### src/rtl/transposition_tile_sequencer_if.sv
// Stream bundle around the transposition tile sequencer.
//   in_row/in_valid/in_ready : upstream tile rows, valid/ready handshake
//   out_row/out_valid/out_last : transposed rows to the systolic multiplier,
//                                valid-qualified, no backpressure
// slave  : the sequencer side (consumes in_*, produces out_*)
// master : the environment side (produces in_*, consumes out_*)
interface transposition_tile_sequencer_if #(
  parameter int DATA_WIDTH     = 16,
  parameter int SYSTOLIC_WIDTH = 4
);
  logic [SYSTOLIC_WIDTH*DATA_WIDTH-1:0] in_row;
  logic                                 in_valid;
  logic                                 in_ready;
  logic [SYSTOLIC_WIDTH*DATA_WIDTH-1:0] out_row;
  logic                                 out_valid;
  logic                                 out_last;

  modport master (
    output in_row, in_valid,
    input  in_ready, out_row, out_valid, out_last
  );

  modport slave (
    input  in_row, in_valid,
    output in_ready, out_row, out_valid, out_last
  );
endinterface

### src/rtl/transposition_tile_sequencer.sv
// Buffers one W x W tile arriving row by row, then drives the transposition
// array for W load cycles and W read cycles, capturing the array's output
// rows into a registered valid-qualified stream.
//   clk    : single clock, rising edge
//   rst    : synchronous, active-high reset
//   strm   : in_row/in_valid/in_ready and out_row/out_valid/out_last
//   tr_in  : row to the array's matrix input (combinational)
//   tr_mode: array mode, 0 = load, 1 = read out (combinational)
//   tr_out : array's output row
//   busy   : high while loading or reading the array
module transposition_tile_sequencer #(
  parameter int DATA_WIDTH     = 16,
  parameter int SYSTOLIC_WIDTH = 4
) (
  input  logic                                 clk,
  input  logic                                 rst,
  transposition_tile_sequencer_if.slave        strm,
  output logic [SYSTOLIC_WIDTH*DATA_WIDTH-1:0] tr_in,
  output logic                                 tr_mode,
  input  logic [SYSTOLIC_WIDTH*DATA_WIDTH-1:0] tr_out,
  output logic                                 busy
);

  localparam int RW = SYSTOLIC_WIDTH * DATA_WIDTH;
  localparam int CW = $clog2(SYSTOLIC_WIDTH);
  localparam logic [CW-1:0] LAST = CW'(SYSTOLIC_WIDTH - 1);

  typedef enum logic [1:0] {
    FILL = 2'd0,
    LOAD = 2'd1,
    READ = 2'd2
  } state_t;

  state_t          state;
  logic [CW-1:0]   cnt;
  logic [RW-1:0]   tile_buf [SYSTOLIC_WIDTH];
  logic [RW-1:0]   out_row_q;
  logic            out_valid_q;
  logic            out_last_q;

  // Tile buffer is not reset; a reset returns to FILL, so stale rows are
  // always overwritten by W fresh handshakes before they are ever driven.
  always_ff @(posedge clk) begin
    if (state == FILL && strm.in_valid) begin
      tile_buf[cnt] <= strm.in_row;
    end
  end

  always_ff @(posedge clk) begin
    if (rst) begin
      state       <= FILL;
      cnt         <= '0;
      out_row_q   <= '0;
      out_valid_q <= 1'b0;
      out_last_q  <= 1'b0;
    end else begin
      out_valid_q <= 1'b0;
      out_last_q  <= 1'b0;
      case (state)
        FILL: begin
          if (strm.in_valid) begin
            if (cnt == LAST) begin
              state <= LOAD;
              cnt   <= '0;
            end else begin
              cnt <= cnt + 1'b1;
            end
          end
        end
        LOAD: begin
          if (cnt == LAST) begin
            state <= READ;
            cnt   <= '0;
          end else begin
            cnt <= cnt + 1'b1;
          end
        end
        READ: begin
          out_row_q   <= tr_out;
          out_valid_q <= 1'b1;
          out_last_q  <= (cnt == LAST);
          if (cnt == LAST) begin
            state <= FILL;
            cnt   <= '0;
          end else begin
            cnt <= cnt + 1'b1;
          end
        end
        default: begin
          state <= FILL;
          cnt   <= '0;
        end
      endcase
    end
  end

  // Array controls are decoded combinationally so the array registers the
  // row on the same edge that advances cnt.
  always_comb begin
    tr_in = '0;
    if (state == LOAD) begin
      tr_in = tile_buf[cnt];
    end
  end

  assign tr_mode        = (state == READ);
  assign busy           = (state != FILL);
  assign strm.in_ready  = (state == FILL);
  assign strm.out_row   = out_row_q;
  assign strm.out_valid = out_valid_q;
  assign strm.out_last  = out_last_q;

endmodule

### src/flat_wrapper.sv
// flat-port wrapper written by rule: the top's interface ports become plain ports
module transposition_tile_sequencer_flat 
#(
  parameter int DATA_WIDTH     = 16,
  parameter int SYSTOLIC_WIDTH = 4
)
  (clk, rst, tr_in, tr_mode, tr_out, busy, strm_in_row, strm_in_valid, strm_in_ready, strm_out_row, strm_out_valid, strm_out_last);
  transposition_tile_sequencer_if #(.DATA_WIDTH(DATA_WIDTH), .SYSTOLIC_WIDTH(SYSTOLIC_WIDTH)) strm_i ();
  input  logic clk;
  input  logic rst;
  output logic [SYSTOLIC_WIDTH*DATA_WIDTH-1:0] tr_in;
  output logic tr_mode;
  input  logic [SYSTOLIC_WIDTH*DATA_WIDTH-1:0] tr_out;
  output logic busy;
  input wire logic [$bits(strm_i.in_row)-1:0] strm_in_row;
  input wire logic [$bits(strm_i.in_valid)-1:0] strm_in_valid;
  output wire logic [$bits(strm_i.in_ready)-1:0] strm_in_ready;
  output wire logic [$bits(strm_i.out_row)-1:0] strm_out_row;
  output wire logic [$bits(strm_i.out_valid)-1:0] strm_out_valid;
  output wire logic [$bits(strm_i.out_last)-1:0] strm_out_last;
  assign strm_i.in_row = strm_in_row;
  assign strm_i.in_valid = strm_in_valid;
  assign strm_in_ready = strm_i.in_ready;
  assign strm_out_row = strm_i.out_row;
  assign strm_out_valid = strm_i.out_valid;
  assign strm_out_last = strm_i.out_last;
  transposition_tile_sequencer #(.DATA_WIDTH(DATA_WIDTH), .SYSTOLIC_WIDTH(SYSTOLIC_WIDTH)) u_core (.clk(clk), .rst(rst), .strm(strm_i), .tr_in(tr_in), .tr_mode(tr_mode), .tr_out(tr_out), .busy(busy));
endmodule
### config.mk
export PLATFORM = ihp-sg13g2
export DESIGN_NAME = transposition_tile_sequencer_flat
export DESIGN_NICKNAME = d
export VERILOG_FILES = /design/src/rtl/transposition_tile_sequencer_if.sv /design/src/rtl/transposition_tile_sequencer.sv /design/src/flat_wrapper.sv
export SDC_FILE = /design/constraint.sdc
export NUM_CORES = 1
export LEC_CHECK = 0
export ABC_AREA = 1
export BUFFER_PORTS_ARGS = -buffer_cell sg13g2_buf_2
export CORE_MARGIN = 25
export CORE_UTILIZATION = 45
export DETAILED_ROUTE_END_ITERATION = 8
export PLACE_DENSITY_LB_ADDON = 0.12
export SLEW_MARGIN = 15
export SYNTH_ARGS = -nofsm -noshare
export SYNTH_HDL_FRONTEND = slang
export SYNTH_SLANG_ARGS = --single-unit
### constraint.sdc
create_clock -name clk -period 1.6 [get_ports clk]
set_clock_uncertainty 0.2 [all_clocks]
set_input_delay 0.08 -clock clk [delete_from_list [all_inputs] [get_ports clk]]
set_output_delay 0.08 -clock clk [all_outputs]
set_load 0.02 [all_outputs]
==> results of run 1 <==
per-stage QoR:
step	setup WS [ns]	power (W)	instances	utilization, %	TNS (ns)
3_5_place_dp	0.0753	0.0176	2824	52.3	0
4_1_cts	-0.0398	0.0251	3014	59.4	-0.330
2_1_floorplan	0.494	0.0167	2447	-	0
3_3_place_gp	0.152	0.0175	2823	52.3	0
6_report	0.0624	0.0251	3023	60.8	0
5_1_grt	-0.0786	0.0261	3023	60.8	-1.88
kinds of logic (layout without fill, tap and decap cells):
kind of cell           after synthesis  in the layout  synth area share [%]
AO/OA/AOI/OAI                      195            195                  5.57
buffers and inverters              351            927                  11.9
other                                1            328                0.0228
flip-flops                         328            328                  50.6
AND/OR/NAND/NOR                   1245           1245                  31.9
sequential cells by signal (all words and copies together), names as in the netlist, named ones only:
signal,count
u_core.cnt,2
u_core.strm.out_row,64
u_core.tile_buf,256
u_core.strm.out_valid,1
u_core.strm.out_last,1
u_core.state,2
worst max-delay path by stage:
stage                                       startpoint                                to  slack [ns]
after CTS                                     register                         tr_in[12]       -0.04
final                                         register                         tr_in[10]        0.06
after floorplan           u_core.state[1]$_SDFFE_PP0P_  u_core.tile_buf[3][10]$_DFFE_PP_        0.49
after global placement    u_core.state[1]$_SDFFE_PP0P_  u_core.tile_buf[3][31]$_DFFE_PP_        0.15
after detailed placement  u_core.state[1]$_SDFFE_PP0P_  u_core.tile_buf[1][62]$_DFFE_PP_        0.08
after global routing                          register                         tr_in[62]       -0.08
layout make-up:
cell class	count	share of cell area, %
multi-input cells	1440	28.9
clock buffers	57	5.68
inverters	201	2.65
repair buffers	669	18.8
tie cells	328	5.66
flip-flops and latches	328	38.2
cell usage in the layout, fill, tap and decap left out, types with 26 or more instances in the layout:
cell type	n
a21oi_1	95
a21oi_2	36
buf_1	160
buf_16	54
buf_2	289
buf_4	26
buf_8	66
dfrbpq_1	324
dlygate4sd3_1	131
inv_1	196
nand2_1	672
nand2_2	110
nand2b_1	64
nand3_1	256
nor2_1	69
nor2b_1	57
o21ai_1	64
tiehi	328
critical path, delay by kind of cell (launching register included):
family | cells | cell delay, ns
simple gates | 2 | 0.15
flops | 1 | 0.21
buf+inv | 5 | 0.43
compound gates | 1 | 0.12
where the power goes:
group	internal, W	total [W]	switching (W)
clock	0.00474	0.00721	0.00246
sequential	0.0136	0.0143	0.000633
combinational	0.00175	0.00366	0.00191
layer usage:
metal / vias to the layer above / track usage, % / routed length, um
Metal5: - / 0 / 0
Metal4: 0 / 0 / 1530
Metal3: 249 / 15.6 / 32600
Metal2: 6758 / 22.7 / 38100
Metal1: 8325 / - / -
repair_timing:
action                     in CTS  in global routing
setup buffers                   2                 10
resized for setup              70                124
setup endpoints to repair      65                 81
hold buffers                  131                  0
hold endpoints to repair      328                  0
pin swaps                      10                 41
==> results.tsv, run 1 <==
stage	metric	value	unit
setup_path	reg2reg_depth	8	
timing	final_hold_viol_count	0	
timing	fin_crit_sh	96.1	%
min_path	hp-class	reg2reg	
setup_path	max_stage_delay	0.21	ns
timing	drv_slew	0	
setup_path	worst_path_most_repeated_cell	buf_8	
synth	syn_inst	2120	
synth	yosysMostFrequentCell	nand2_1	
setup_path	slowest_stage	dfrbpq_2	
synth	syn_area	0.0318	mm2
timing	slew_headroom	89.1	%
timing	fmax	650	MHz
synth	syn_avg_cell_area	15.0	um2
clocking	cts_made_buffers	50	
setup_path	r2r-start	u_core.state[1]$_SDFFE_PP0P_	
power_and_ir_drop	p_per_area	598	mW/mm2
timing	drv_fanout	0	
drt	drt-total-wl	72300	um
floorplanning	die_area	0.0997	mm2
drt	wl_per_cell	23.9	um
synth	yosysSeqAreaShare	50.6	%
drt	drc	0	
drt	detail_route.vias_per_cell	5.07	
layout	fin_area	0.0420	mm2
synth	synthTopCellsByArea	dfrbpq_1 51%, nand2_1 15%, nand3_1 7.3%	
global_route	antenna_found_initial	0	
timing	hold_ws	0.0816	ns
placement	dpl-instance-area	0.0362	mm2
layout	drive_gt1_share	20.0	%
floorplanning	rows	69	
timing	post-route-min-period	1.54	ns
setup_path	timing.rr.end	u_core.tile_buf[1][5]$_DFFE_PP_	
synth	yosys-top-cells-count	677 x nand2_1, 328 x dfrbpq_1, 256 x nand3_1	
floorplanning	taps	0	
timing	setup_viol	0	
global_route	grt_max_degree	9	
setup_path	worstPathRequired	1.32	ns
timing	tightest_slew	0.273	ns
synth	synth_ff_type	dfrbpq_1	
placement	dp_hpwl	54900	um
global_route	grt_pass1_wl	109000	um
synth	yosysTopAreaCell	dfrbpq_1	
placement	io_buffer_count	263	
layout	fillerInstances	3685	
floorplanning	ioPinCount	264	
setup_path	crit_chain	buf_8 > buf_16 > buf_16 > buf_8 > nand2_1 > nand3_1 > a21oi_2 > buf_8	
setup_path	critPathMaxFanout	8	
min_path	hold_end	u_core.tile_buf[1][2]$_DFFE_PP_	
min_path	holdPathStages	2	
global_route	grt_overflow_total	0	
setup_path	r2r_slack	0.11	ns
clocking	cts_tree	built	
job	drv_cap	0	
floorplanning	die_x	316	um
setup_path	crit_type	reg2out	
clocking	clockRootBuffer	buf_8	
layout	n_antenna_cell	0	
outcome	status	completed	
clocking	insertion_delay	0.33	ns
synth	synth.distinct_cells	22	
drt	detail-route-antenna-nets	0	
clocking	clk_pin_slew	0.03	ns
clocking	cts_buffer_depth	3	
layout	multi_input_area	0.0122	mm2
synth	netlist.area_leader.share	50.6	%
placement	routabilityCongestion	0.577	
clocking	ctsHtreeMaxLevel	3	
floorplanning	die_h	316	um
power_and_ir_drop	p_leak	1990	nW
setup_path	endpoint_kind	output pin	
drt	dr.first_iter.drc_count	728	
layout	area_growth	32.3	%
setup_path	crit_path_start_kind	register	
global_route	track_usage	9.41	%
min_path	min_from	u_core.tile_buf[1][2]$_DFFE_PP_	
drt	firstDrtPassIters	5	
timing	rsz0062_at_grt	true	
synth	ys_warn_count	1	
power_and_ir_drop	ir_worst_vdd	0.0186	V
layout	regArea	0.0161	mm2
layout	num-nets-final	3149	
global_route	grt_pass1_vias	15900	
floorplanning	start_util	46.0	%
drt	via_count	15300	
setup_path	worstPathArrival	1.26	ns
floorplanning	core	0.0691	mm2
clocking	cts.sinks	328	
synth	ys_ff_latch	328	
No activity file was read; power rests on OpenSTA's default activity.
==> run 2: changes to the inputs <==
--- a/config.mk
+++ b/config.mk
@@ -10,7 +10,7 @@
 export CORE_MARGIN = 25
 export CORE_UTILIZATION = 45
 export DETAILED_ROUTE_END_ITERATION = 8
-export PLACE_DENSITY_LB_ADDON = 0.12
+export PLACE_DENSITY = 0.66
 export SLEW_MARGIN = 15
 export SYNTH_ARGS = -nofsm -noshare
 export SYNTH_HDL_FRONTEND = slang
==> run 2 against run 1 <==
  * Combinational power is essentially flat
  * Hold slack gained 0.0023 ns
  * Worst setup slack worse by 0.026 ns
  * Sequential power hardly changed
==> results.tsv, run 2 (synthesis gave the netlist of run 1 again) <==
stage	metric	value	unit	change
placement	io_buffer_count	263		unchanged
clocking	insertion_delay	0.33	ns	about the same
setup_path	critPathMaxFanout	8		unchanged
global_route	grt_max_degree	9		unchanged
placement	place_inst	2826		+0.071%
timing	final_hold_viol_count	0		unchanged
global_route	track_usage	9.30	%	-0.11 points
setup_path	endpoint_kind	output pin		
power_and_ir_drop	power_frac_seq	56.8	%	about the same
layout	regArea	0.0161	mm2	unchanged
setup_path	crit_buf_inv	6		+1
setup_path	worstPathRequired	1.32	ns	about the same
power_and_ir_drop	p_switching	0.00508	W	+1.4%
placement	routabilityCongestion	0.567		-1.6%
global_route	grt_pass1_vias	16000		+0.58%
timing	hold_ws	0.0839	ns	+0.00233 ns
setup_path	critical-path-top-delay-family	buffers and inverters		
outcome	status	completed		
layout	multi_input_area	0.0122	mm2	about the same
layout	layout_commonest_cell	nand2_1		
floorplanning	ioPinCount	264		unchanged
setup_path	worstPathArrival	1.28	ns	+0.02 ns
placement	dpl-instance-area	0.0362	mm2	about the same
drt	drt-total-wl	71700	um	-0.87%
power_and_ir_drop	clkPwrFrac	28.6	%	about the same
power_and_ir_drop	switching_share	20.2	%	+0.23 points
timing	rsz0062_at_grt	true		
floorplanning	taps	0		unchanged
timing	drv_slew	0		unchanged
global_route	grt_pass1_wl	109000	um	-0.30%
layout	area_growth	32.1	%	
setup_path	slowest_stage	dfrbpq_2		
drt	dr.first_iter.drc_count	680		-6.6%
layout	finalNonFillerCells	3027		+0.13%
layout	num-nets-final	3153		+0.13%
power_and_ir_drop	power_frac_comb	14.6	%	about the same
setup_path	crit_type	reg2out		
setup_path	crit_path_start_kind	register		
drt	detail_route.vias_per_cell	5.09		+0.27%
timing	setup_viol	0		unchanged
power_and_ir_drop	p_leak	1980	nW	-0.17%
layout	n_antenna_cell	0		unchanged
global_route	grt_overflow_total	0		unchanged
layout	largest-register	u_core.tile_buf		
setup_path	worst_path_most_repeated_cell	buf_8		
placement	dp_hpwl	54700	um	-0.24%
layout	fin_area	0.0420	mm2	-0.14%
floorplanning	start_util	46.0	%	unchanged
timing	slew_headroom	88.8	%	-0.32 points
setup_path	crit_chain	buf_8 > buf_8 > buf_1 > buf_8 > buf_4 > nand2_1 > nand3_1 > a21oi_2 > buf_2		
power_and_ir_drop	p_per_area	600	mW/mm2	+0.36%
clocking	cts.sinks	328		unchanged
drt	firstDrtPassIters	5		unchanged
global_route	antenna_found_initial	0		unchanged
timing	fin_tns_setup	0	ns	unchanged
power_and_ir_drop	finalPower	0.0252	W	+0.21%
power_and_ir_drop	ir_worst_vdd	0.0140	V	-24%
min_path	hp-class	reg2reg		
clocking	ctsHtreeMaxLevel	3		unchanged
floorplanning	rows	69		unchanged
timing	drv_fanout	0		unchanged
clocking	cts_buffer_depth	3		unchanged
drt	drc	0		unchanged
setup_path	max_stage_delay	0.19	ns	-0.02 ns
layout	fillerInstances	3697		+0.33%
layout	final_cell_mix	664 x nand2_1, 328 x tiehi, 324 x dfrbpq_1, 286 x buf_2, 256 x nand3_1		
drt	via_count	15400		+0.40%
layout	largest_reg_flops	256		unchanged
drt	detail-route-antenna-nets	0		unchanged
timing	fin_crit_sh	97.7	%	+1.6 points
drt	wl_per_cell	23.7	um	-1.0%
floorplanning	die_area	0.0997	mm2	unchanged
floorplanning	die_x	316	um	unchanged
layout	drive_gt1_share	20.2	%	+0.14 points
floorplanning	die_h	316	um	unchanged
clocking	clockRootBuffer	buf_8		
power_and_ir_drop	p_int	0.0201	W	about the same
floorplanning	core	0.0691	mm2	unchanged
timing	post-route-min-period	1.56	ns	+0.0255 ns
clocking	cts_made_buffers	50		unchanged
clocking	cts_tree	built		
timing	tightest_slew	0.281	ns	+0.00811 ns
clocking	clk_pin_slew	0.03	ns	about the same
job	drv_cap	0		unchanged
timing	fmax	640	MHz	-1.6%
## run 2: changes by cell type in the layout (fill, tap and decap cells not counted)
cell / previous run / this run
buf_4: 26 / 39
buf_8: 66 / 59
nand2_2: 110 / 118
inv_8: 1 / 2
dlygate4sd3_1: 131 / 130
a21oi_1: 95 / 99
buf_1: 160 / 164
nand2_1: 672 / 664
inv_4: 0 / 1
a21oi_2: 36 / 32
buf_2: 289 / 286
inv_2: 4 / 2
buf_16: 54 / 52
## run 2: power groups by stage
stage                     sequential [W]  clock, W  combinational [W]
after global routing              0.0145   0.00761            0.00414
after global placement            0.0144         0            0.00312
after detailed placement          0.0144         0            0.00321
after floorplan                   0.0142         0            0.00250
final                             0.0143   0.00722            0.00367
after CTS                         0.0143   0.00731            0.00350
## run 2: what timing repair did
item | 4_1_cts | 5_1_grt
resized for setup | 82 | 108
endpoints found under the setup margin | 64 | 138
setup buffers | 3 | 12
hold endpoints to repair | 328 | 0
pin swaps | 8 | 19
hold buffers | 130 | 0
## run 2: routing by layer
layer / GRT usage (%) / vias up / wire [um]
Metal4: 0.0473 / 2 / 1440
Metal1: - / 8344 / -
Metal5: 0 / - / 2
Metal3: 15.4 / 247 / 31900
Metal2: 22.4 / 6801 / 38300
## run 2: worst min-delay path, stage by stage (launching register included)
cell and delay [ns]:
dfrbpq_1 0.17, nand2_1 0.04, nand2_1 0.04
## run 2: metrics by stage
step | worst slack [ns] | util [%]
after floorplan | 0.494 | -
after global placement | 0.0814 | 52.3
after detailed placement | 0.0285 | 52.3
after CTS | -0.0251 | 59.5
after global routing | -0.0730 | 60.7
final | 0.0369 | 60.7
## run 2: final cells by class
cell class | instances | share of cell area (%)
inverter | 201 | 2.69
tie | 328 | 5.67
sequential | 328 | 38.3
timing repair buffer | 673 | 18.7
multi-input combinational | 1440 | 29.0
clock buffer | 57 | 5.69
## run 2: final timing paths
path | end | from | cells past startpoint | slack, ns
worst max-delay path | tr_in[40] | register | 9 | 0.04
worst min-delay path | u_core.tile_buf[1][39]$_DFFE_PP_ | u_core.tile_buf[1][39]$_DFFE_PP_ | 2 | 0.08
worst max register to register | u_core.tile_buf[3][42]$_DFFE_PP_ | u_core.cnt[0]$_SDFFE_PP0P_ | 6 | 0.15
worst min register to register | u_core.tile_buf[1][39]$_DFFE_PP_ | u_core.tile_buf[1][39]$_DFFE_PP_ | 2 | 0.08
==> run 3: changes to the inputs <==
--- a/config.mk
+++ b/config.mk
@@ -6,11 +6,10 @@
 export NUM_CORES = 1
 export LEC_CHECK = 0
 export ABC_AREA = 1
-export BUFFER_PORTS_ARGS = -buffer_cell sg13g2_buf_2
 export CORE_MARGIN = 25
 export CORE_UTILIZATION = 45
 export DETAILED_ROUTE_END_ITERATION = 8
-export PLACE_DENSITY = 0.66
+export DONT_BUFFER_PORTS = 1
 export SLEW_MARGIN = 15
 export SYNTH_ARGS = -nofsm -noshare
 export SYNTH_HDL_FRONTEND = slang
==> run 3 against run 2 <==
  * Non-clock buffer count down 152
  * Highest routed layer unchanged
  * Worst setup slack better by 0.027 ns
  * Utilization decreased by 0.90 points
  * Combinational power about the same
  * Critical endpoint is now tr_in[44]
  * Die area is the same
  * Clock power is essentially flat
  * Critical path depth is 1 lower
  * Via count down 2.3%
==> results.tsv, run 3 (synthesis gave the netlist of run 1 again) <==
stage	metric	value	unit	change
outcome	status	completed		
floorplanning	start_util	46.0	%	unchanged
setup_path	worstPathRequired	1.32	ns	about the same
drt	wl_metal4	2080	um	+44%
global_route	grt_max_degree	9		unchanged
timing	slew_headroom	89.9	%	+1.1 points
layout	largest_reg_flops	256		unchanged
clocking	clockRootBuffer	buf_8		
placement	routabilityCongestion	0.575		+1.3%
drt	firstDrtPassIters	4		-1
setup_path	r2r-start	u_core.cnt[1]$_SDFFE_PP0P_		
setup_path	critPathMaxFanout	8		unchanged
job	drv_cap	0		unchanged
clocking	ctsHtreeMaxLevel	3		unchanged
placement	dpl-instance-area	0.0346	mm2	-4.4%
drt	drt-metal2-wl	39200	um	+2.5%
timing	hold_ws	0.0324	ns	-0.0515 ns
drt	drt-total-wl	73600	um	+2.7%
timing	post-route-min-period	1.54	ns	-0.0274 ns
clocking	cts_tree	built		
min_path	hp-class	in2reg		
min_path	holdPathStages	3		+1
layout	fin_area	0.0414	mm2	-1.5%
setup_path	r2r_slack	0.14	ns	about the same
placement	place_ws	0.000569	ns	-0.0280 ns
layout	layout_commonest_cell	nand2_1		
global_route	track_usage	9.41	%	+0.11 points
clocking	cts_made_buffers	50		unchanged
timing	final_hold_viol_count	0		unchanged
power_and_ir_drop	ir_worst_vdd	0.0170	V	+21%
power_and_ir_drop	finalPower	0.0253	W	+0.21%
placement	io_buffer_count	0		-100%
timing	rsz0062_at_grt	true		
layout	largest-register	u_core.tile_buf		
timing	layout_setup_ws	0.0643	ns	+0.0274 ns
layout	n_antenna_cell	0		unchanged
placement	dp_hpwl	53000	um	-3.2%
drt	drc	0		unchanged
timing	drv_fanout	0		unchanged
floorplanning	die_area	0.0997	mm2	unchanged
drt	dr.first_iter.drc_count	929		+37%
drt	wl_per_cell	25.6	um	+8.2%
global_route	grt_pass1_vias	15300		-4.4%
global_route	antenna_found_initial	0		unchanged
power_and_ir_drop	p_leak	2050	nW	+3.3%
timing	drv_slew	0		unchanged
timing	fin_crit_sh	96.0	%	-1.7 points
timing	fmax	651	MHz	+1.8%
timing	tightest_slew	0.252	ns	-0.0287 ns
clocking	clk_pin_slew	0.03	ns	about the same
timing	setup_viol	0		unchanged
floorplanning	die_h	316	um	unchanged
setup_path	timing.rr.end	u_core.tile_buf[2][45]$_DFFE_PP_		
floorplanning	core	0.0691	mm2	unchanged
floorplanning	taps	0		unchanged
clocking	cts.sinks	328		unchanged
floorplanning	ioPinCount	264		unchanged
floorplanning	rows	69		unchanged
setup_path	reg2reg_depth	6		unchanged
setup_path	crit_type	reg2out		
clocking	insertion_delay	0.33	ns	about the same
min_path	hold_end	u_core.strm.out_row[27]$_SDFFE_PP0P_		
setup_path	worstPathArrival	1.26	ns	-0.02 ns
setup_path	crit_path_start_kind	register		
global_route	grt_pass1_wl	109000	um	+0.11%
drt	dr.max_layer_used	Metal5		
global_route	grt_overflow_total	0		unchanged
floorplanning	die_x	316	um	unchanged
layout	drive_gt1_share	15.2	%	-5.0 points
power_and_ir_drop	p_per_area	611	mW/mm2	+1.7%
layout	area_growth	30.1	%	
drt	detail-route-antenna-nets	0		unchanged
layout	num-nets-final	3001		-4.8%
setup_path	endpoint_kind	output pin		
drt	detail_route.vias_per_cell	5.23		+2.9%
drt	via_count	15000		-2.3%
layout	final_cell_mix	655 x nand2_1, 328 x tiehi, 325 x dfrbpq_1, 256 x nand3_1, 196 x inv_1		
min_path	min_from	tr_out[27]		
clocking	cts_buffer_depth	3		unchanged
drt	wl_metal3	32300	um	+1.1%
-- run 3: timing repair --
item                                   CTS  global route
hold buffers                           173             1
setup buffers                            2            10
pin swaps                               11            41
endpoints found under the hold margin  328             1
setup endpoints to repair               65            90
gates resized for setup                 71           145
-- run 3: power by group --
| group | internal (W) | switching [W] |
|---|---|---|
| registers | 0.0136 | 0.000706 |
| clock network | 0.00474 | 0.00249 |
| logic | 0.00176 | 0.00191 |
| total | 0.0201 | 0.00510 |
-- run 3: cell type report --
type	count	area (um2)
clock buffer	57	2390
fill	3582	27700
inverter	201	1120
multi-input combinational	1440	12200
sequential	328	16100
tie	328	2380
timing repair buffer	521	7150
-- run 3: stage by stage --
step	TNS, ns	util, %	cells
5_1_grt	-0.623	59.8	2875
3_5_place_dp	0	50.0	2632
3_3_place_gp	0	50.0	2627
2_1_floorplan	0	-	2447
4_1_cts	-0.00629	58.1	2864
6_report	0	59.8	2875
-- run 3: worst max-delay path: stages (launching register included) --
cell and delay (ns):
dfrbpq_2 0.22, buf_8 0.11, buf_8 0.08, buf_8 0.08, nor2_1 0.04, nor2b_1 0.08
nand2_1 0.08, a21oi_2 0.12, buf_8 0.11
-- run 3: routing by layer --
metal   track usage, %  vias up
Metal5               0        -
Metal1               -     8035
Metal3            15.1      301
Metal4           0.417        5
Metal2            23.0     6703
-- run 3: how the worst max path moves through the flow --
stage / endpoint / slack [ns] / cells past startpoint
floorplan: u_core.tile_buf[3][10]$_DFFE_PP_ / 0.49 / 7
global placement: u_core.tile_buf[0][43]$_DFFE_PP_ / 0.12 / 6
detailed placement: u_core.tile_buf[2][45]$_DFFE_PP_ / 0.0006 / 6
CTS: tr_in[14] / -0.004 / 8
global route: tr_in[42] / -0.05 / 8
finish: tr_in[44] / 0.06 / 8
